The PDK used here is IHP SG13G2 with a modified .lib file: the timing, capacitance and power values were changed, while the .lef, .gds and wire RC files are unchanged. All results below are for the modified .lib, and differ from what the original PDK gives.

File: src/rtl/pc_fetch_pkg.sv
`timescale 1ns/1ps
// Shared types and defaults for the instruction-fetch sequencer and the IF/ID register.
package pc_fetch_pkg;

  localparam logic [31:0] RESET_PC_DEFAULT  = 32'h0000_0000;
  localparam logic [31:0] NOP_INSTR_DEFAULT = 32'h0000_0013;

  typedef enum logic [2:0] {
    BOOT  = 3'd0,
    REQ   = 3'd1,
    WAIT  = 3'd2,
    HOLD  = 3'd3,
    KILL  = 3'd4,
    REDIR = 3'd5
  } fetch_state_e;

  typedef struct packed {
    logic [31:0] pc;
    logic [31:0] instr;
    logic        valid;
  } if_pkt_t;

endpackage

File: src/rtl/pc_fetch_ctrl.sv
`timescale 1ns/1ps
// Instruction-fetch sequencer: one outstanding read at a time, PC/pipeline stall
// generation, IF/ID buffer ownership and redirect sequencing with response discard.
module pc_fetch_ctrl
  import pc_fetch_pkg::*;
#(
  parameter logic [31:0] RESET_PC    = RESET_PC_DEFAULT,
  parameter logic [31:0] NOP_INSTR   = NOP_INSTR_DEFAULT,
  parameter int unsigned BOOT_CYCLES = 1
) (
  input  logic        clk,
  input  logic        rst,
  input  logic [31:0] pc_cur,
  input  logic        hazard_hold,
  input  logic        dmem_busy,
  input  logic        redirect,
  input  logic [31:0] redirect_pc,
  output logic        pc_stall,
  output logic        next_pc_sel,
  output logic [31:0] redir_tgt,
  output logic        cpu_stall,
  output logic        imem_req,
  output logic [31:0] imem_addr,
  input  logic        imem_gnt,
  input  logic        imem_rvalid,
  input  logic [31:0] imem_rdata,
  output logic        if_valid,
  output logic [31:0] if_instr,
  output logic [31:0] if_pc
);

  localparam logic [3:0] BOOT_INIT = 4'(BOOT_CYCLES);

  fetch_state_e state_q, state_d;
  logic [3:0]   boot_cnt_q, boot_cnt_d;
  logic         req_q;
  logic         fresh_q;
  logic [31:0]  addr_q;
  logic         redir_pend_q;
  logic [31:0]  redir_tgt_q;
  logic [31:0]  hold_instr_q;
  logic [31:0]  hold_pc_q;
  if_pkt_t      if_q;

  logic         have_instr;
  logic         redir_any;
  logic         deliver;
  logic         in_redir;
  logic [31:0]  fetch_data;
  logic [31:0]  fetch_pc;

  // Instruction availability, delivery qualification and the stall outputs.
  always_comb begin
    have_instr  = ((state_q == WAIT) && imem_rvalid) || (state_q == HOLD);
    redir_any   = redirect || redir_pend_q;
    deliver     = have_instr && !dmem_busy && !hazard_hold && !redir_any;
    in_redir    = (state_q == REDIR);
    fetch_data  = (state_q == HOLD) ? hold_instr_q : imem_rdata;
    fetch_pc    = (state_q == HOLD) ? hold_pc_q : addr_q;
    pc_stall    = !(deliver || in_redir);
    next_pc_sel = in_redir;
    cpu_stall   = in_redir ? dmem_busy : (dmem_busy || !have_instr);
  end

  // Next-state selection; redirects divert the sequence towards KILL or REDIR.
  always_comb begin
    state_d    = state_q;
    boot_cnt_d = boot_cnt_q;
    case (state_q)
      BOOT: begin
        if (boot_cnt_q == 4'd0) state_d = REQ;
        else                    boot_cnt_d = boot_cnt_q - 4'd1;
      end
      REQ: begin
        if (imem_gnt) state_d = redir_any ? KILL : WAIT;
      end
      WAIT: begin
        if (imem_rvalid) begin
          if (redir_any)    state_d = REDIR;
          else if (deliver) state_d = REQ;
          else              state_d = HOLD;
        end else if (redirect) begin
          state_d = KILL;
        end
      end
      HOLD: begin
        if (redir_any)    state_d = REDIR;
        else if (deliver) state_d = REQ;
      end
      KILL: begin
        if (imem_rvalid) state_d = REDIR;
      end
      REDIR:   state_d = REQ;
      default: state_d = BOOT;
    endcase
  end

  // All sequencer state, the request port, the HOLD buffer and the IF/ID register.
  always_ff @(posedge clk or posedge rst) begin
    if (rst) begin
      state_q      <= BOOT;
      boot_cnt_q   <= BOOT_INIT;
      req_q        <= 1'b0;
      fresh_q      <= 1'b0;
      addr_q       <= RESET_PC;
      redir_pend_q <= 1'b0;
      redir_tgt_q  <= RESET_PC;
      hold_instr_q <= NOP_INSTR;
      hold_pc_q    <= RESET_PC;
      if_q.valid   <= 1'b0;
      if_q.instr   <= NOP_INSTR;
      if_q.pc      <= RESET_PC;
    end else begin
      state_q    <= state_d;
      boot_cnt_q <= boot_cnt_d;
      req_q      <= (state_d == REQ);
      fresh_q    <= (state_d == REQ) && (state_q != REQ);

      if ((state_q == REQ) && fresh_q) addr_q <= pc_cur;

      if ((state_q != BOOT) && redirect) begin
        redir_tgt_q  <= redirect_pc;
        redir_pend_q <= 1'b1;
      end else if (in_redir) begin
        redir_pend_q <= 1'b0;
      end

      if ((state_q == WAIT) && imem_rvalid && !redir_any && !deliver) begin
        hold_instr_q <= imem_rdata;
        hold_pc_q    <= addr_q;
      end

      if (deliver) begin
        if_q.valid <= 1'b1;
        if_q.instr <= fetch_data;
        if_q.pc    <= fetch_pc;
      end else if (in_redir) begin
        if_q.valid <= 1'b0;
        if_q.instr <= NOP_INSTR;
      end
    end
  end

  assign imem_req  = req_q;
  assign imem_addr = ((state_q == REQ) && fresh_q) ? pc_cur : addr_q;
  assign redir_tgt = redir_tgt_q;
  assign if_valid  = if_q.valid;
  assign if_instr  = if_q.instr;
  assign if_pc     = if_q.pc;

endmodule

File: config.mk
export PLATFORM = ihp-sg13g2
export DESIGN_NAME = pc_fetch_ctrl
export DESIGN_NICKNAME = d
export VERILOG_FILES = /design/src/rtl/pc_fetch_pkg.sv /design/src/rtl/pc_fetch_ctrl.sv
export SDC_FILE = /design/constraint.sdc
export NUM_CORES = 1
export LEC_CHECK = 0
export ABC_AREA = 1
export BUFFER_PORTS_ARGS = -buffer_cell sg13g2_buf_4
export CORE_MARGIN = 20
export CORE_UTILIZATION = 59
export DETAILED_ROUTE_END_ITERATION = 7
export GPL_TIMING_DRIVEN = 0
export LIB_FILES = /design/modified/sg13g2_stdcell_typ_1p20V_25C.lib
export PLACE_DENSITY = 0.88
export SLEW_MARGIN = 0
export SYNTH_ARGS = -nofsm -noshare
export SYNTH_HDL_FRONTEND = slang
export SYNTH_SLANG_ARGS = --single-unit
File: constraint.sdc
create_clock -name clk -period 6.2 [get_ports clk]
set_input_delay 0.62 -clock clk [delete_from_list [all_inputs] [get_ports clk]]
set_output_delay 0.62 -clock clk [all_outputs]
set_load 0.02 [all_outputs]
File: ihp-sg13g2_excerpts/config.mk
# From ihp-sg13g2/config.mk (excerpt)
# The design's config.mk overrides what is set with ?=.
export DONT_USE_CELLS += \
sg13g2_lgcp_1 \
sg13g2_sighold \
sg13g2_slgcp_1 \
sg13g2_dfrbp_2
export CORE_MARGIN ?= 17.5
export PLACE_DENSITY ?= 0.65
export MIN_ROUTING_LAYER    ?= Metal2
export MAX_ROUTING_LAYER    ?= Metal5
File: ihp-sg13g2_excerpts/tech.lef
# From ihp-sg13g2/lef/sg13g2_tech.lef (excerpt)
LAYER Metal2
  TYPE ROUTING ;
  DIRECTION VERTICAL ;
  PITCH 0.48 ;
  WIDTH 0.20 ;
END Metal2
LAYER Metal3
  TYPE ROUTING ;
  DIRECTION HORIZONTAL ;
  PITCH 0.42 ;
  WIDTH 0.20 ;
END Metal3
LAYER Metal4
  TYPE ROUTING ;
  DIRECTION VERTICAL ;
  PITCH 0.48 ;
  WIDTH 0.20 ;
END Metal4
LAYER Metal5
  TYPE ROUTING ;
  DIRECTION HORIZONTAL ;
  PITCH 0.42 ;
  WIDTH 0.20 ;
END Metal5
# From ihp-sg13g2/lef/sg13g2_stdcell.lef (excerpt)
SITE CoreSite
  CLASS CORE ;
  SIZE 0.48 BY 3.78 ;
END CoreSite
File: ihp-sg13g2_excerpts/setRC.tcl
# From ihp-sg13g2/setRC.tcl (excerpt)
# Resistance in kohm and capacitance in pF, per um of wire. Final timing uses extracted values instead.
set_layer_rc -layer Metal2 -resistance 2.53519E-03 -capacitance 1.69121E-04
set_layer_rc -layer Metal3 -resistance 1.54329E-03 -capacitance 1.82832E-04
set_layer_rc -layer Metal4 -resistance 6.31424E-04 -capacitance 1.66454E-04
set_layer_rc -layer Metal5 -resistance 6.84051E-04 -capacitance 8.57431E-05
set_wire_rc -signal -resistance 2.07259E-03 -capacitance 1.73072E-04
set_wire_rc -clock -resistance 2.48603E-03 -capacitance 1.44812E-04
File: ihp-sg13g2_excerpts/modified/cells.lib
/* modified .lib (not the original values) */
/* Excerpt of the modified library that the flow read. Cells: for some kinds of gate, the type with
   the most total area after synthesis (run 1). It also covers part of the worst setup path after
   layout (run 1). Delay tables are given for some arcs of that path, cut to the rows and columns
   near its slews and loads. Further tables are examples, with their first few index points only.
   Other cells, attributes and tables are omitted. */
/* /design/modified/sg13g2_stdcell_typ_1p20V_25C.lib (modified) */
library (sg13g2_stdcell_typ_1p20V_25C) {
  delay_model : table_lookup;
  capacitive_load_unit (1,pf);
  leakage_power_unit : "1pW";
  time_unit : "1ns";
  voltage_unit : "1V";
  input_threshold_pct_fall : 50;
  input_threshold_pct_rise : 50;
  nom_voltage : 1.2;
  output_threshold_pct_fall : 50;
  output_threshold_pct_rise : 50;
  slew_lower_threshold_pct_fall : 20;
  slew_lower_threshold_pct_rise : 20;
  slew_upper_threshold_pct_fall : 80;
  slew_upper_threshold_pct_rise : 80;
  power_lut_template (POWER_7x7ds1) {
    variable_1 : input_transition_time;
    variable_2 : total_output_net_capacitance;
  }
  lu_table_template (TIMING_DELAY_7x7ds1) {
    variable_1 : input_net_transition;
    variable_2 : total_output_net_capacitance;
  }
  power_lut_template (passive_POWER_7x1ds1) {
    variable_1 : input_transition_time;
  }
  cell (sg13g2_a21oi_1) {
    area : 9.072;
    cell_leakage_power : 87.0025;
    pin (Y) {
      direction : "output";
      function : "!((A1*A2)+B1)";
      max_capacitance : 0.3;
    }
    pin (A1) {
      direction : "input";
      capacitance : 0.00340573;
    }
    pin (A2) {
      direction : "input";
      capacitance : 0.00344592;
    }
    pin (B1) {
      direction : "input";
      capacitance : 0.00325247;
    }
  }
  cell (sg13g2_a21oi_2) {
    area : 14.5152;
    pin (Y) {
      direction : "output";
      function : "!((A1*A2)+B1)";
      max_capacitance : 0.6;
      timing () {
        related_pin : "A2";
        timing_sense : negative_unate;
        timing_type : combinational;
        cell_fall (TIMING_DELAY_7x7ds1) {
          index_1 ("0.0186, 0.0966");
          index_2 ("0.001, 0.0468, 0.078");
          values ( \
            "0.0236206, 0.0799965, 0.117198", \
            "0.0398463, 0.101681, 0.139177" \
          );
        }
      }
    }
    pin (A1) {
      direction : "input";
      capacitance : 0.00656874;
    }
    pin (A2) {
      direction : "input";
      capacitance : 0.00687072;
    }
    pin (B1) {
      direction : "input";
      capacitance : 0.00637332;
    }
  }
  cell (sg13g2_buf_1) {
    area : 7.2576;
    pin (X) {
      direction : "output";
      function : "A";
      max_capacitance : 0.3;
      timing () {
        related_pin : "A";
        timing_sense : positive_unate;
        timing_type : combinational;
        cell_rise (TIMING_DELAY_7x7ds1) {
          index_1 ("0.0186, 0.0966");
          index_2 ("0.0234, 0.039, 0.0648");
          values ( \
            "0.10263, 0.141413, 0.205429", \
            "0.132813, 0.171659, 0.235574" \
          );
        }
      }
    }
    pin (A) {
      direction : "input";
      capacitance : 0.00201442;
    }
  }
  cell (sg13g2_buf_16) {
    area : 45.36;
    cell_leakage_power : 789.672;
    pin (X) {
      direction : "output";
      function : "A";
      max_capacitance : 4.8;
    }
    pin (A) {
      direction : "input";
      capacitance : 0.0151744;
    }
  }
  cell (sg13g2_buf_4) {
    area : 14.5152;
    pin (X) {
      direction : "output";
      function : "A";
      max_capacitance : 1.2;
      timing () {
        related_pin : "A";
        timing_sense : positive_unate;
        timing_type : combinational;
        cell_rise (TIMING_DELAY_7x7ds1) {
          index_1 ("0.0186, 0.0966, 0.174");
          index_2 ("0.001, 0.0936");
          values ( \
            "0.0630678, 0.13036", \
            "0.10018, 0.168525", \
            "0.126441, 0.196987" \
          );
        }
      }
    }
    pin (A) {
      direction : "input";
      capacitance : 0.00329491;
    }
  }
  cell (sg13g2_buf_8) {
    area : 23.5872;
    pin (X) {
      direction : "output";
      function : "A";
      max_capacitance : 2.4;
      timing () {
        related_pin : "A";
        timing_sense : positive_unate;
        timing_type : combinational;
        cell_rise (TIMING_DELAY_7x7ds1) {
          index_1 ("0.0186, 0.0966");
          index_2 ("0.001, 0.1872, 0.312");
          values ( \
            "0.0497247, 0.114553, 0.153594", \
            "0.0833739, 0.149249, 0.188158" \
          );
        }
      }
    }
    pin (A) {
      direction : "input";
      capacitance : 0.00762354;
    }
  }
  cell (sg13g2_dfrbpq_1) {
    area : 48.9888;
    cell_leakage_power : 265.468;
    pin (Q) {
      direction : "output";
      function : "IQ";
      max_capacitance : 0.3;
      timing () {
        related_pin : "CLK";
        timing_sense : non_unate;
        timing_type : rising_edge;
        cell_rise (TIMING_DELAY_7x7ds1) {
          index_1 ("0.0186, 0.0966, 0.174");
          index_2 ("0.001, 0.0234");
          values ( \
            "0.103166, 0.146227", \
            "0.127963, 0.171403", \
            "0.144904, 0.188265" \
          );
        }
      }
    }
    pin (CLK) {
      direction : "input";
      capacitance : 0.00221574;
      internal_power () {
        rise_power (passive_POWER_7x1ds1) {
          index_1 ("0.0186, 0.0966");
          values ( \
            "0.0122619, 0.0118332" \
          );
        }
      }
    }
    pin (D) {
      direction : "input";
      capacitance : 0.0011357;
    }
    pin (RESET_B) {
      direction : "input";
      capacitance : 0.00406933;
    }
    ff (IQ,IQN) {
      clear : "RESET_B'";
      clocked_on : "CLK";
      next_state : "D";
    }
  }
  cell (sg13g2_inv_1) {
    area : 5.4432;
    cell_leakage_power : 39.062;
    pin (Y) {
      direction : "output";
      function : "!(A)";
      max_capacitance : 0.3;
      timing () {
        related_pin : "A";
        timing_sense : negative_unate;
        timing_type : combinational;
        cell_rise (TIMING_DELAY_7x7ds1) {
          index_1 ("0.0186, 0.0966");
          index_2 ("0.001, 0.0234, 0.039");
          values ( \
            "0.0137783, 0.0568809, 0.0858518", \
            "0.0266884, 0.0853439, 0.115469" \
          );
        }
      }
    }
    pin (A) {
      direction : "input";
      capacitance : 0.0029248;
    }
  }
  cell (sg13g2_mux2_1) {
    area : 18.144;
    cell_leakage_power : 231.559;
    pin (X) {
      direction : "output";
      function : "(!S*A0)+(S*A1)";
      max_capacitance : 0.3;
      timing () {
        related_pin : "A0";
        timing_sense : positive_unate;
        timing_type : combinational;
        cell_rise (TIMING_DELAY_7x7ds1) {
          index_1 ("0.0186, 0.0966, 0.174");
          index_2 ("0.001, 0.0234, 0.039");
          values ( \
            "0.0645429, 0.122237, 0.158501", \
            "0.0935559, 0.151521, 0.187865", \
            "0.113299, 0.171994, 0.208454" \
          );
        }
      }
      internal_power () {
        related_pin : "S";
        rise_power (POWER_7x7ds1) {
          index_1 ("0.0186, 0.0966, 0.174");
          index_2 ("0.001, 0.0234, 0.039");
          values ( \
            "0.0108014, 0.0112543, 0.011287", \
            "0.0106927, 0.0111226, 0.0111921", \
            "0.0106555, 0.0110012, 0.0110745" \
          );
        }
      }
    }
    pin (A0) {
      direction : "input";
      capacitance : 0.00272494;
    }
    pin (A1) {
      direction : "input";
      capacitance : 0.00282692;
    }
    pin (S) {
      direction : "input";
      capacitance : 0.0049493;
    }
  }
  cell (sg13g2_nand2_1) {
    area : 7.2576;
    cell_leakage_power : 77.9958;
    pin (Y) {
      direction : "output";
      function : "!(A*B)";
      max_capacitance : 0.3;
      internal_power () {
        related_pin : "B";
        rise_power (POWER_7x7ds1) {
          index_1 ("0.0186, 0.0966, 0.174");
          index_2 ("0.001, 0.0234");
          values ( \
            "0.00251278, 0.00270283", \
            "0.00231626, 0.00252747", \
            "0.00246613, 0.00244804" \
          );
        }
      }
    }
    pin (A) {
      direction : "input";
      capacitance : 0.00337654;
    }
    pin (B) {
      direction : "input";
      capacitance : 0.0034844;
    }
  }
  cell (sg13g2_nand4_1) {
    area : 10.8864;
    pin (Y) {
      direction : "output";
      function : "!(A*B*C*D)";
      max_capacitance : 0.3;
      timing () {
        related_pin : "A";
        timing_sense : negative_unate;
        timing_type : combinational;
        cell_rise (TIMING_DELAY_7x7ds1) {
          index_1 ("0.0186, 0.0966, 0.174");
          index_2 ("0.001, 0.0234");
          values ( \
            "0.0158076, 0.0526364", \
            "0.0304647, 0.0777188", \
            "0.0377415, 0.0977207" \
          );
        }
      }
    }
    pin (A) {
      direction : "input";
      capacitance : 0.00335911;
    }
    pin (B) {
      direction : "input";
      capacitance : 0.0035221;
    }
    pin (C) {
      direction : "input";
      capacitance : 0.00354401;
    }
    pin (D) {
      direction : "input";
      capacitance : 0.00350923;
    }
  }
  cell (sg13g2_nor2_2) {
    area : 10.8864;
    pin (Y) {
      direction : "output";
      function : "!(A+B)";
      max_capacitance : 0.3;
      timing () {
        related_pin : "B";
        timing_sense : negative_unate;
        timing_type : combinational;
        cell_rise (TIMING_DELAY_7x7ds1) {
          index_1 ("0.0186, 0.0966");
          index_2 ("0.0234, 0.039, 0.0648, 0.108");
          values ( \
            "0.0685289, 0.100033, 0.151635, 0.237763", \
            "0.091937, 0.124148, 0.176112, 0.262484" \
          );
        }
      }
    }
    pin (A) {
      direction : "input";
      capacitance : 0.00545512;
    }
    pin (B) {
      direction : "input";
      capacitance : 0.00526806;
    }
  }
  cell (sg13g2_nor2b_1) {
    area : 9.072;
    cell_leakage_power : 92.4832;
    pin (Y) {
      direction : "output";
      function : "!(A+!B_N)";
      max_capacitance : 0.3;
    }
    pin (A) {
      direction : "input";
      capacitance : 0.00274807;
    }
    pin (B_N) {
      direction : "input";
      capacitance : 0.00212997;
    }
  }
  cell (sg13g2_o21ai_1) {
    area : 9.072;
    cell_leakage_power : 58.2544;
    pin (Y) {
      direction : "output";
      function : "!((A1+A2)*B1)";
      max_capacitance : 0.3;
      timing () {
        related_pin : "A1";
        timing_sense : negative_unate;
        timing_type : combinational;
        cell_rise (TIMING_DELAY_7x7ds1) {
          index_1 ("0.0186, 0.0966");
          index_2 ("0.001, 0.0234, 0.039");
          values ( \
            "0.0568153, 0.190083, 0.281336", \
            "0.0810461, 0.217627, 0.309121" \
          );
        }
      }
    }
    pin (A1) {
      direction : "input";
      capacitance : 0.00316926;
    }
    pin (A2) {
      direction : "input";
      capacitance : 0.00314016;
    }
    pin (B1) {
      direction : "input";
      capacitance : 0.00301705;
    }
  }
  cell (sg13g2_xor2_1) {
    area : 14.5152;
    cell_leakage_power : 140.461;
    pin (X) {
      direction : "output";
      function : "(A^B)";
      max_capacitance : 0.3;
      timing () {
        related_pin : "A";
        timing_sense : non_unate;
        timing_type : combinational;
        cell_rise (TIMING_DELAY_7x7ds1) {
          index_1 ("0.0186, 0.0966, 0.174");
          index_2 ("0.001, 0.0234, 0.039");
          values ( \
            "0.0340612, 0.110587, 0.162999", \
            "0.050657, 0.129785, 0.182368", \
            "0.060813, 0.145945, 0.198968" \
          );
        }
      }
    }
    pin (A) {
      direction : "input";
      capacitance : 0.00649216;
    }
    pin (B) {
      direction : "input";
      capacitance : 0.00580324;
    }
  }
}
(results with the modified .lib)
* Cells and area after synthesis (run 1), for the excerpt's cell types
** Instances and area
- dfrbpq_1 :: number 203, area 9944.7 um^2
- nand2_1 :: number 205, area 1487.8 um^2
- mux2_1 :: number 64, area 1161.2 um^2
- nand4_1 :: number 68, area 740.3 um^2
- a21oi_1 :: number 62, area 562.5 um^2
- buf_16 :: number 8, area 362.9 um^2
- nor2b_1 :: number 35, area 317.5 um^2
- o21ai_1 :: number 34, area 308.4 um^2
- buf_8 :: number 13, area 306.6 um^2
- buf_4 :: number 18, area 261.3 um^2
- inv_1 :: number 22, area 119.8 um^2
- buf_1 :: number 9, area 65.3 um^2
- nor2_2 :: number 4, area 43.5 um^2
- xor2_1 :: number 2, area 29.0 um^2
- a21oi_2 :: number 1, area 14.5 um^2
- types not in the excerpt (11) :: number 141, area 1411.6 um^2
- all cells :: number 889, area 17137.0 um^2

* Cell delays on the worst setup path of the routed design (run 1)
Extracted parasitics: loads include the wires, and delays are computed at the effective capacitance, not at the whole load.
** Start of the path
- Kind :: input to output
- Arrival at the input port :: 0.6200 ns
** Arc by arc
- buf_4 :: pins A->X, edge in and out fall->fall, wire delay to the input 0.0001 ns, input slew 0.0002 ns, load 0.0096 pF, cell delay 0.0530 ns, arrival at the output 0.6731 ns
- inv_1 :: pins A->Y, edge in and out fall->rise, wire delay to the input 0.0000 ns, input slew 0.0193 ns, load 0.0281 pF, cell delay 0.0656 ns, arrival at the output 0.7388 ns
- a21oi_2 :: pins A2->Y, edge in and out rise->fall, wire delay to the input 0.0005 ns, input slew 0.0791 ns, load 0.0184 pF, cell delay 0.0590 ns, arrival at the output 0.7983 ns
- nand4_1 :: pins A->Y, edge in and out fall->rise, wire delay to the input 0.0003 ns, input slew 0.0428 ns, load 0.0083 pF, cell delay 0.0334 ns, arrival at the output 0.8320 ns
- buf_8 :: pins A->X, edge in and out rise->rise, wire delay to the input 0.0000 ns, input slew 0.0347 ns, load 0.0657 pF, cell delay 0.0783 ns, arrival at the output 0.9104 ns
- inv_4 :: pins A->Y, edge in and out rise->fall, wire delay to the input 0.0019 ns, input slew 0.0401 ns, load 0.0266 pF, cell delay 0.0255 ns, arrival at the output 0.9378 ns
- nor2_2 :: pins B->Y, edge in and out fall->rise, wire delay to the input 0.0001 ns, input slew 0.0196 ns, load 0.0469 pF, cell delay 0.1157 ns, arrival at the output 1.0535 ns
- buf_4 :: pins A->X, edge in and out rise->rise, wire delay to the input 0.0009 ns, input slew 0.1416 ns, load 0.0160 pF, cell delay 0.1267 ns, arrival at the output 1.1811 ns
- buf_1 :: pins A->X, edge in and out rise->rise, wire delay to the input 0.0001 ns, input slew 0.0338 ns, load 0.0412 pF, cell delay 0.1525 ns, arrival at the output 1.3337 ns
- buf_4 :: pins A->X, edge in and out rise->rise, wire delay to the input 0.0005 ns, input slew 0.1541 ns, load 0.0250 pF, cell delay 0.1376 ns, arrival at the output 1.4718 ns
** At the end point
- Data arrival time :: 1.4723 ns
- Data required time :: 5.5800 ns
- Setup slack :: 4.1077 ns

(results with the modified .lib)
==> results of run 1 <==
-- power by group through the flow --
| stage | clock network [W] | logic (W) | registers, W |
|---|---|---|---|
| 2_1_floorplan | 0 | 0.000501 | 0.00259 |
| 3_3_place_gp | 0 | 0.00110 | 0.00256 |
| 3_5_place_dp | 0 | 0.00115 | 0.00255 |
| 4_1_cts | 0.00143 | 0.00116 | 0.00254 |
| 5_1_grt | 0.00147 | 0.00122 | 0.00257 |
| 6_report | 0.00143 | 0.00115 | 0.00254 |
-- per-layer routing --
metal   global-route usage (%)  vias up
Metal5                       0        -
Metal3                   18.64      188
Metal2                   30.94     3681
Metal4                  0.1293        4
Metal1                       -     3855
-- worst min-delay path by stage --
stage,start,to
after detailed placement,boot_cnt_q[2]$_DFFE_PP0P_,boot_cnt_q[2]$_DFFE_PP0P_
after CTS,boot_cnt_q[2]$_DFFE_PP0P_,boot_cnt_q[2]$_DFFE_PP0P_
after floorplan,boot_cnt_q[2]$_DFFE_PP0P_,boot_cnt_q[2]$_DFFE_PP0P_
after global placement,boot_cnt_q[2]$_DFFE_PP0P_,boot_cnt_q[2]$_DFFE_PP0P_
after global routing,boot_cnt_q[2]$_DFFE_PP0P_,boot_cnt_q[2]$_DFFE_PP0P_
final,boot_cnt_q[2]$_DFFE_PP0P_,boot_cnt_q[2]$_DFFE_PP0P_
-- cells in the final DEF, fill, tap and decap left out, types with 22 or more instances in the layout --
cell	count
buf_4	253
nand2_1	205
dfrbpq_1	203
buf_1	103
nand4_1	68
mux2_1	64
a21oi_1	62
nand2_2	61
buf_16	36
nor2b_1	35
nand2b_1	35
o21ai_1	34
inv_1	22
-- worst max-delay path: cells and delay by family --
| kind | cells | cell delay (ns) |
|---|---|---|
| compound gates | 1 | 0.06 |
| buf+inv | 7 | 0.65 |
| simple gates | 2 | 0.15 |
-- area by class of cell --
type / instances / area, um^2
sequential: 203 / 9945
multi-input combinational: 594 / 5870
fill: 1037 / 5632
timing repair buffer: 329 / 4093
clock buffer: 33 / 1388
buffer: 66 / 1159
inverter: 26 / 163.3
clock inverter: 1 / 10.89
-- cell families after synthesis --
logic type / share of synthesized area, %
buffers and inverters: 7.718
muxes: 6.776
AOI/OAI and AO/OA: 5.167
xor gates and xnor gates: 0.2541
DFF: 58.03
and+or+nand+nor: 22.05
-- per-stage QoR --
step                      cells  worst slack (ns)  hold WS, ns  area (um^2)  total power, W
after floorplan             889             3.689       0.1603        17140        0.003089
after global placement     1124             2.861       0.1666        20550        0.003659
after detailed placement   1218             4.114       0.1685        21230        0.003700
after CTS                  1252             4.106       0.1726        22630        0.005130
after global routing       1252             4.045       0.1778        22630        0.005253
final                      1252             4.108       0.1698        22630        0.005117
-- flip-flops by register name, indices dropped and copies added (netlist names) --
signal        flops
fresh_q           1
if_instr         32
if_valid          1
imem_req          1
state_q           3
hold_pc_q        32
redir_pend_q      1
hold_instr_q     32
boot_cnt_q        4
redir_tgt        32
addr_q           32
if_pc            32
==> run summary, run 1 <==
On the critical path, the stage with the largest delay is an instance of buf_1. In this run, the clock network consumes 27.9% of the power. The count of final hold-check violations is 0. The wire length of the first global-routing pass came out at about 62 mm. dfrbpq_1 takes more of the synthesized area than any other cell. The die area is 0.04428 mm^2. The fmax is 0.4779 GHz.

Setup repair after global routing left no endpoint under its margin. The number of cells traversed by the worst register-to-register path is 12. The total iterations of the first detailed-routing run came out at 4. The internal power consumption came out at approximately 0.0042 W. The width of the die is 210.4 um. The total of warnings raised by yosys came out at 1. The startpoint identified for the worst register-to-register timing path is state_q[1]$_DFF_PP0_. The flow ran to the end, and the final reports show no timing, DRC or antenna violations. Cells fill 80.07% of the core in the end. The fraction of final layout cells with drive strength greater than 1 came out at 31.87%.

The register share of total power came out at 49.6%. The area of the mapped netlist is 0.01714 mm^2. The worst supply voltage drop on vdd came out at 3391 uV. The total routed wire length on the Metal2 layer is 22.10 mm.

The post-CTS setup repair buffer count is 0. The worst setup path is captured at a primary output. Summed over all failing endpoints, the final setup total negative slack is 0 ns. The flop-to-flop setup slack came out at 4.73 ns. The switching part of the total power is 17.95%. In this run, synthesis produced a sequential element count of about 200.

The worst-margin pin slew came out at 0.4247 ns. After layout, the worst path uses 33.75% of the clock period. The count of inserted antenna diode cells came out at 0.

The critical setup path kind is input port to primary output. In this run, post-CTS repair resized a total of 0 instances. The net count after synthesis is 992.

The worst path in the final design needs a cycle of 2.092 ns, including I/O delays and setup. The data required time at the worst endpoint is 5.58 ns. Pin placement for this block handled 236 I/O pins.

The clock reaches the later pin of the worst-skew pair after 0.25 ns. Once detailed placement completed, the half-perimeter wirelength came to 31.54 mm. In this run the clock root is driven by a buf_8.

The launch point of the worst path is imem_rvalid. The sequential cell area fraction in the yosys report is 58.03%. The count of buffers inserted at the top-level ports is 235. The average cell area after synthesis came out at 19.28 um^2. The initial DRC count is 435. The depth of the worst hold-timing path came out at 1. The core region is about 0.028 mm^2. The weighted congestion reported at the end of routability-driven placement came out at 0.5793. The Metal4 wire length is 944 um. The aggregate global routing overflow is 0. The number of buffers inserted during clock tree synthesis is 31. The number of global-route vias before repair is 7989.

In the synthesized netlist the dominant register cell turns out to be dfrbpq_1. The via count is a little under 8000. The leakage component of the power came out at 316.4 nW. The initial standard-cell utilization of the core is 60.64%. The clock arrives with 0.006841 ns of skew. The number of unique standard cell types used by synthesis came out at 26.

The net load switching power came out at 0.0009188 W. Counting along the longest clock path gives a buffer depth of 3. The count of pins over their slew limit is 0.

The number of placement rows came out at 44. The deepest level of the CTS H-tree is 2. The number of standard cells after synthesis came out at just under 900. The biggest cell delay along the critical path came out at 0.15 ns. The detailed router used layers up to and including Metal5.

The clock-pin slew on the worst setup and hold paths came out at 0.02 ns. The critical path data arrival time is ~1.5 ns. The pin count of the biggest net entering global routing came out at 9. The cell that appears most often on the critical path is buf_4. The portion of synthesized cell area occupied by the leading cell type came out at 58.03%. The min-delay analysis places its worst path in the category register to register. The critical path goes through buf_4 > inv_1 > a21oi_2 > nand4_1 > buf_8 > inv_4 > nor2_2 > buf_4 > buf_1 > buf_4. After detailed routing, the Metal3 layer carries between 15 and 20 mm of wire. The final number of setup-violating endpoints is 0. The number of antenna violations at the first check in global routing came out at 0. The sort of element at the start of the critical path is an input port. By count the netlist is led by nand2_1, dfrbpq_1, nand4_1. The inserted tap cell count came out at 0. The via count normalized by instance count is 6.173. The tool flagged a number of max-cap violations equal to 0. The total global routing track utilization came out at between 10% and 20%. The highest net fanout along the worst path is 8. The count of antenna-violating nets left after detailed routing is 0. The most frequent cell after synthesis is nand2_1. The final layout net count came out at around 1400. TritonCTS built the clock tree. By area the synthesized netlist is led by dfrbpq_1, nand2_1, mux2_1. The final wirelength came out at 40.71 mm.

The share of total power dissipated in combinational logic is 22.5%. The endpoint identified for the worst register-to-register timing path is hold_pc_q[16]$_DFFE_PP0P_. The worst pin sits at a relative slew slack of 83.06%. The critical path ends at pc_stall. The number of max-fanout violations in the final report is 0.

The power density normalized to cell area came out at 226.1 mW/mm^2. The number of DRC violations after detailed routing came out at 0. The height of the chip is 210.4 um. The area overhead of the layout relative to synthesis came out at 32.05%. After clock tree synthesis, the flow added hold-fix buffers numbering 0.

CTS saw 203 sinks. Dividing the detail-routed wire length by the instance count gives ~33 um.
(Power assumes the default switching activity.)
==> inputs of run 2 (changes only) <==
--- a/config.mk
+++ b/config.mk
@@ -5,14 +5,14 @@
 export SDC_FILE = /design/constraint.sdc
 export NUM_CORES = 1
 export LEC_CHECK = 0
-export ABC_AREA = 1
+export ABC_AREA = 0
 export BUFFER_PORTS_ARGS = -buffer_cell sg13g2_buf_4
 export CORE_MARGIN = 20
-export CORE_UTILIZATION = 59
+export CORE_UTILIZATION = 48
 export DETAILED_ROUTE_END_ITERATION = 7
 export GPL_TIMING_DRIVEN = 0
 export LIB_FILES = /design/modified/sg13g2_stdcell_typ_1p20V_25C.lib
-export PLACE_DENSITY = 0.88
+export PLACE_DENSITY = 0.77
 export SLEW_MARGIN = 0
 export SYNTH_ARGS = -nofsm -noshare
 export SYNTH_HDL_FRONTEND = slang
==> constraint.sdc (replaced) <==
create_clock -name clk -period 1.7 [get_ports clk]
set_input_delay 0.17 -clock clk [delete_from_list [all_inputs] [get_ports clk]]
set_output_delay 0.17 -clock clk [all_outputs]
set_load 0.02 [all_outputs]
(results with the modified .lib)
==> run 2 against run 1 <==
Against the previous run:
- hold slack got worse by 0.14 ns
- first-iteration DRC count down 63%
- largest cell class unchanged
- cell area fell by 5.8%
- die area up 12%
- sequential power grew to 3.6 times the previous value
- routed wire length shrank 18%
- critical path depth unchanged
- critical endpoint is now imem_addr[16]
- core utilization down 14 points
- register-to-register slack worse by 4.6 ns
==> run summary, run 2 <==
The flow ran to the end, and the final reports show no timing, DRC or antenna violations. Gates resized during post-CTS repair numbered 0. The worst hold path belongs to the class input port to register. The final-layout setup total negative slack is 0 ns.

The number of unique standard cell types used by synthesis is 26. The wire length per cell came out at 34.88 um. The number of buffers inserted during clock tree synthesis is 31. The number of register bits inferred by synthesis came out at 203.

Counting instances, the worst hold path has a depth of 2. The via count normalized by instance count is around 5.9. The total routed wire length on the Metal2 layer came out at approximately 17 mm.

The number of hold-repair buffers added at the cts stage is 0. The number of antenna violations at the first check in global routing came out at 0. Summed over all nets, the half-perimeter wirelength after detailed placement is 26.90 mm. Ranked by instance count, the synthesized netlist is headed by mux2_1, dfrbpq_1, inv_1.

For this run, the number of Yosys warnings is 1. For flop-to-flop paths, the worst setup slack is 0.16 ns. The worst hold endpoint is hold_instr_q[0]$_DFFE_PP1P_. The number of global-route vias before repair came out at 6426. The detail route stage leaves a number of antenna-violating nets equal to 0. Routability-driven placement finished with a final weighted congestion of 0.6005. The fmax is roughly 0.65 GHz. The worst setup path is launched from a register. The number of DRC violations after detailed routing came out at 0. The library cell used most frequently in the layout, excluding fill and tap cells, is buf_4. The first global-routing pass estimated 49.39 mm of wire. The leakage component of the power came out at 467.5 nW.

The biggest cell delay along the critical path came out at 0.18 ns. Global routing used ~8.9% of the available tracks across all layers. The minimum clock period after layout is 1.548 ns. The library cells used most frequently in the layout, excluding fill and tap cells, are buf_4, mux2_1, dfrbpq_1. Setup repair after global routing left no endpoint under its margin. The startpoint of the worst register-to-register path is state_q[1]$_DFF_PP0_.

The count of final hold-check violations was 0. The internal power of the cells totals 0.01541 W. From bottom edge to top edge, the die measures 222.7 um. The worst supply voltage drop on vdd is 34590 uV. The cell area that synthesis handed to floorplanning was 0.01602 mm^2. The via count came out at between 5000 and 6000. The worst hold path begins at imem_rdata[0]. At the end of the flow, the number of nets in the layout was 1063. The clock group share of total power is 28.0%. The max-slew headroom at the worst pin is 88.48%.

The aggregate global routing overflow is 0. The sequential cell area fraction in the yosys report is about 62%. The die area is between 0.04 and 0.05 mm^2.

The number of buffer and inverter instances along the worst setup path came out at 6. The maximum clock insertion buffer count came out at 3. The highest net fanout along the worst path came out at 8. The final wirelength is approximately 34 mm. The final design utilization is 65.81%. The net load switching power came out at 0.003147 W. The number of standard cells after synthesis came out at 625. Before antenna repair, the detailed router went through 4 iterations. The power density normalized to cell area is 870.1 mW/mm^2. By area the synthesized netlist is led by dfrbpq_1, mux2_1, buf_8. Summed over its instances, the top area cell type makes up 62.07% of the synthesized netlist area. The final number of setup-violating endpoints is 0. The worst hold slack is between 0.03 and 0.04 ns. The area of the core region is approximately 0.032 mm^2. The smallest setup slack after layout is 0.1524 ns. Once the floorplan was initialized, standard cells occupied 49.44% of the core. TritonCTS built the clock tree. The area overhead of the layout relative to synthesis is 33.11%. The number of placement rows is 47. Across the run, the number of max-cap violations was 0. The number of cells traversed by the worst register-to-register path came out at 10.

The clock net sink count came out at 203. Counting the fill cells in the layout gives around 1400. The register share of total power came out at slightly below 50%. The cell that appears most often on the critical path is buf_4.

236 I/O pins were placed. The deepest level of the CTS H-tree is 2. The post-route clock skew is 0.004193 ns. The worst slack at placement came out at 0.06121 ns. The average cell area after synthesis is 25.63 um^2. The root buffer cell is buf_8.

Once the clock tree was built, the setup fixing pass inserted 0 buffers. Walking the worst path, the cells encountered are buf_4 > buf_1 > nor2_1 > and2_1 > nand2_1 > buf_2 > buf_4 > buf_2 > mux2_1 > buf_4. 0 antenna diodes ended up in the layout. The post-route non-filler standard cell count is 961. The switching part of the total power came out at 16.96%. Data on the critical path arrives at its endpoint at about 1.4 ns.

The kind of end point of the critical path is a primary output. The number of max-fanout violations in the final report is 0. The cell type with the highest aggregate area in the netlist is dfrbpq_1. The width of the die came out at 222.7 um. The endpoint identified for the worst register-to-register timing path is hold_pc_q[20]$_DFFE_PP0P_.

The slowest stage of the critical path belongs to the cell mux2_1. The combinational share of power is a little under a quarter. The Metal3 wire length came out at 16.27 mm. The most frequent cell after synthesis is mux2_1. After clock tree synthesis, the clock-pin slew on the worst setup and hold paths is 0.02 ns. The count of pins over their slew limit was 0. After the first detailed-routing iteration, the DRC count stood at 159. Entering global routing, the biggest net connects 9 pins. The latest clock arrival within the worst-skew pair is between 0.2 and 0.25 ns. The fraction of final layout cells with drive strength greater than 1 came out at ~33%. The Metal4 wire length came out at roughly 190 um. The net count after synthesis came out at 728.

The share of the clock period used by the worst path after layout is 91.04%. The count of buffers inserted at the top-level ports is 235. For the pin with the worst max-slew slack, the measured transition is 0.2888 ns.

After detailed placement, the design holds a cell count of 927. The critical path is of the register to primary output type. The most instantiated flip-flop cell in the synthesis netlist is dfrbpq_1. For the worst setup path, the data required time is around 1.5 ns. The inserted tap cell count came out at 0.

In this design, the largest share of critical-path delay is due to buffers and inverters.
==> run 2: cell count changes after synthesis, sizes merged, moves of 3 or more <==
cell	before	now
or2	0	6
nand4	68	0
a21oi	63	6
inv	26	40
and2	0	3
nand2b	35	7
buf	66	38
nor2b	35	1
nand3	11	3
o21ai	34	38
nor4	0	5
mux2	64	219
nand2	266	35
==> run 2: final cells by class <==
cell class / count / area (um^2) / share of cell area, %
multi-input combinational: 344 / 5095 / 23.89
clock buffer: 33 / 1388 / 6.508
clock inverter: 1 / 10.89 / 0.05105
timing repair buffer: 302 / 3905 / 18.31
buffer: 38 / 763.9 / 3.582
inverter: 40 / 219.5 / 1.029
sequential: 203 / 9945 / 46.63
==> run 2: how the worst max path moves through the flow <==
stage / start / to / slack, ns / depth (start not counted)
after floorplan: rst / addr_q[0]$_DFF_PP0_ / 0.50 / 1
after global placement: rst / hold_instr_q[21]$_DFFE_PP0P_ / -0.06 / 2
after detailed placement: state_q[1]$_DFF_PP0_ / if_pc[31]$_DFFE_PP0P_ / 0.06 / 9
after CTS: state_q[1]$_DFF_PP0_ / imem_addr[16] / 0.001 / 10
after global routing: state_q[1]$_DFF_PP0_ / imem_addr[16] / 0.03 / 10
final: state_q[1]$_DFF_PP0_ / imem_addr[16] / 0.15 / 10
==> run 2: kinds of logic after synthesis <==
kind of cell           synth area share, %
and+or+nand+nor                      4.213
DFF                                  62.07
muxes                                24.80
AOI/OAI and AO/OA                    2.785
buffers and inverters                6.127
==> run 2: layer usage <==
metal   share of wire, %  vias to the layer above  global-route usage (%)
Metal1                 -                     2990                       -
Metal2                51                     2636                   20.44
Metal3                49                       36                   15.63
Metal4              0.55                        0                       0
Metal5                 0                        -                       0
==> run 2: power groups by stage <==
stage | Clock (W) | Combinational [W] | Sequential [W]
CTS | 0.00523 | 0.00440 | 0.00903
finish | 0.00519 | 0.00435 | 0.00902
detailed placement | 0 | 0.00441 | 0.00906
floorplan | 0 | 0.00199 | 0.00920
global placement | 0 | 0.00425 | 0.00906
global route | 0.00540 | 0.00460 | 0.00911
==> run 2: metrics by stage <==
stage	total power [W]	instance area [um^2]
6_report	0.01856	21330
5_1_grt	0.01910	21330
4_1_cts	0.01866	21320
3_5_place_dp	0.01347	19920
3_3_place_gp	0.01332	19430
2_1_floorplan	0.01119	16020
==> inputs of run 3 (changes only) <==
--- a/config.mk
+++ b/config.mk
@@ -11,6 +11,7 @@
 export CORE_UTILIZATION = 48
 export DETAILED_ROUTE_END_ITERATION = 7
 export GPL_TIMING_DRIVEN = 0
+export HOLD_SLACK_MARGIN = 0.12
 export LIB_FILES = /design/modified/sg13g2_stdcell_typ_1p20V_25C.lib
 export PLACE_DENSITY = 0.77
 export SLEW_MARGIN = 0
==> constraint.sdc (replaced) <==
create_clock -name clk -period 1.7 [get_ports clk]
set_input_delay 0.51 -clock clk [delete_from_list [all_inputs] [get_ports clk]]
set_output_delay 0.51 -clock clk [all_outputs]
set_load 0.02 [all_outputs]
(results with the modified .lib)
==> run 3 against run 2 <==
Against the previous run:
- combinational power rose by 2%
- maximum frequency fell by 4.1%
- final cell count rose by 0.62%
- sequential power barely moved
- critical path type is now input port to primary output
- highest routed layer unchanged
==> run summary, run 3 (same netlist as run 2, synthesis figures left out) <==
For this run, the share of the core covered by cells in the final layout is 66.14%. Power spread over the standard cell area amounts to 869.9 mW/mm^2. The run finished with clean final reports. The final layout net count came out at roughly 1100. STA classifies the critical path startpoint as an input port. In this run, the number of DRC markers left after iteration 0 of detailed routing was 150. In this run the core area contains 47 standard-cell rows.

Summing over every cut layer, the via total after detailed routing is approximately 5700. The number of buffer and inverter instances along the worst setup path is 5. The half-perimeter wire length of the detailed placement result came out at 26.90 mm.

The count of final hold-check violations is 0. The most common library cell in the layout ignoring fill and taps is buf_4. The minimum clock period after layout is roughly 1.6 ns. The weighted congestion reported at the end of routability-driven placement is 0.6005. The clock-pin slew on the worst setup and hold paths came out at 0.02 ns.

The worst-margin pin slew came out at 0.2889 ns. The number of cells traversed by the worst register-to-register path is 11. The clock tree from TritonCTS is done.

The count of pins on the block boundary came out at 236. The Metal4 wire length is slightly above 90 um. The wire length per cell is 34.74 um. The die area is 0.04959 mm^2. Global routing used between 8 and 9% of the available tracks across all layers. The latest clock arrival within the worst-skew pair came out at 0.24 ns.

The number of DRC violations after detailed routing is 0. Buffers inserted during clock tree synthesis total 31. After detailed placement, the total cell area comes to 0.01992 mm^2. Across the placement rows, the number of tap cells is 0. Derived from the worst setup path, the maximum achievable clock frequency is 0.6197 GHz.

The final wirelength came out at 33.60 mm. The deepest level of the CTS H-tree came out at 2. The clock net sink count came out at 203. The number of max-fanout violations in the final report is 0.

Max-cap violations in this run came to 0. The worst supply voltage drop on vdd came out at 35260 uV. The maximum clock insertion buffer count came out at 3. The number of antenna violations at the first check in global routing came out at 0. For this design, the slowest cell found on the critical path is nor4_2. The count of pins over their slew limit is 0. The area overhead of the layout relative to synthesis is 33.78%. The wire length of the first global-routing pass is 49.41 mm. The fraction of final layout cells with drive strength greater than 1 is around 33%. The top cell types in the final layout, fill and taps aside, are buf_4, mux2_1, dfrbpq_1. After layout, the worst path uses 94.92% of the clock period.

The smallest setup slack after layout came out at 0.08631 ns. The final number of setup-violating endpoints is 0. In this run the vertical extent of the chip is 222.7 um. The total routed wire length on the Metal2 layer is 17.18 mm. The post-route clock skew came out at 0.004675 ns. The cell area after layout is ~0.021 mm^2. Dividing the detail-routed via count by the number of cells gives 5.869. The count of buffers inserted at the top-level ports came out at 235. The Metal3 wire length is 16.32 mm. The total iterations of the first detailed-routing run is 4. The number of global-route vias before repair is approximately 6400.

The hold path startpoint is hold_instr_q[0]$_DFFE_PP1P_. The flop-to-flop setup slack came out at 0.20 ns. The count of antenna-violating nets left after detailed routing is 0.

In this run the horizontal extent of the chip is 222.7 um. The critical path data arrival time is about 1.1 ns. The depth of the worst hold-timing path is 2. Prior to clock tree synthesis, the placed netlist has a worst setup slack of -0.1869 ns.

The most critical setup path has its startpoint at dmem_busy. The root buffer cell is buf_8. The total area inside the core boundary comes to 0.03241 mm^2. Of all nets on the critical path, the largest fanout is 8. After clock tree synthesis, the flow added hold-fix buffers numbering 0. The count of inserted antenna diode cells came out at 0. The worst setup path is of the input port to primary output kind. By instance count, the cell type seen most on the critical path is buf_4. STA classifies the critical path endpoint as a primary output. Walking the worst path, the cells encountered are buf_4 > or2_1 > nor4_2 > nand2b_1 > buf_8 > buf_4 > inv_1 > buf_4.

For hold timing, the worst endpoint is hold_instr_q[0]$_DFFE_PP1P_. The worst hold slack is approximately 0.19 ns. The max-slew headroom at the worst pin came out at 88.48%. The largest delay contributor family on the critical path is buffers and inverters. The min-delay analysis places its worst path in the category register to register. For this run the aggregate overflow at the end of global routing stands at 0. The pin count of the biggest net entering global routing is 9.

The initial standard-cell utilization of the core came out at 49.44%. The leakage component of the power is 465.7 nW. In this run the critical register-to-register path is launched from state_q[0]$_DFF_PP0_. The data required time at the worst endpoint is 1.19 ns. The uppermost metal layer occupied by signal nets is Metal4. The biggest cell delay along the critical path is 0.13 ns.

The worst register-to-register path ends at if_pc[3]$_DFFE_PP0P_.
-- run 3: where the power goes --
part	total [W]	internal [W]	switching (W)
combinational	0.00444	0.00288	0.00156
clock	0.00518	0.00398	0.00120
sequential	0.00902	0.00863	0.000389
total	0.0186	0.0155	0.00316
-- run 3: metal layers --
| layer | vias to the layer above | GRT usage [%] |
|---|---|---|
| Metal2 | 2649 | 20.48 |
| Metal1 | 3003 | - |
| Metal4 | 0 | 0 |
| Metal5 | - | 0 |
| Metal3 | 23 | 15.61 |
-- run 3: tightest hold or removal path: stages (launching register included) --
cell and delay (ns):
dfrbpq_1 0.11, nor2_1 0.04, a21oi_1 0.02
-- run 3: metrics by stage --
| step | cells | TNS, ns | total power, W |
|---|---|---|---|
| 6_report | 967 | 0 | 0.01864 |
| 3_3_place_gp | 860 | -63.74 | 0.01332 |
| 2_1_floorplan | 625 | 0 | 0.01119 |
| 3_5_place_dp | 927 | -7.885 | 0.01347 |
| 5_1_grt | 967 | -0.004894 | 0.01920 |
| 4_1_cts | 963 | 0 | 0.01870 |
-- run 3: layout make-up --
cell class                 instances  area (um^2)
sequential                       203         9945
inverter                          40        219.5
clock inverter                     1        10.89
clock buffer                      33         1388
timing repair buffer             310         4021
buffer                            36        749.3
multi-input combinational        344         5100
fill                            1419        10970
-- run 3: how the worst max path moves through the flow --
stage                                         to  slack, ns  cells after the start
global placement    hold_instr_q[21]$_DFFE_PP0P_      -0.40                      2
floorplan                    addr_q[0]$_DFF_PP0_       0.16                      1
finish                                  pc_stall       0.09                      8
CTS                        if_pc[31]$_DFFE_PP0P_      0.005                     10
detailed placement         if_pc[31]$_DFFE_PP0P_      -0.19                      8
global route                       imem_addr[16]     -0.004                      9
-- run 3: what timing repair did --
item,in CTS,in global routing
setup buffers,4,4
pin swaps,2,1
gates resized for setup,11,6
endpoints found under the setup margin,25,40
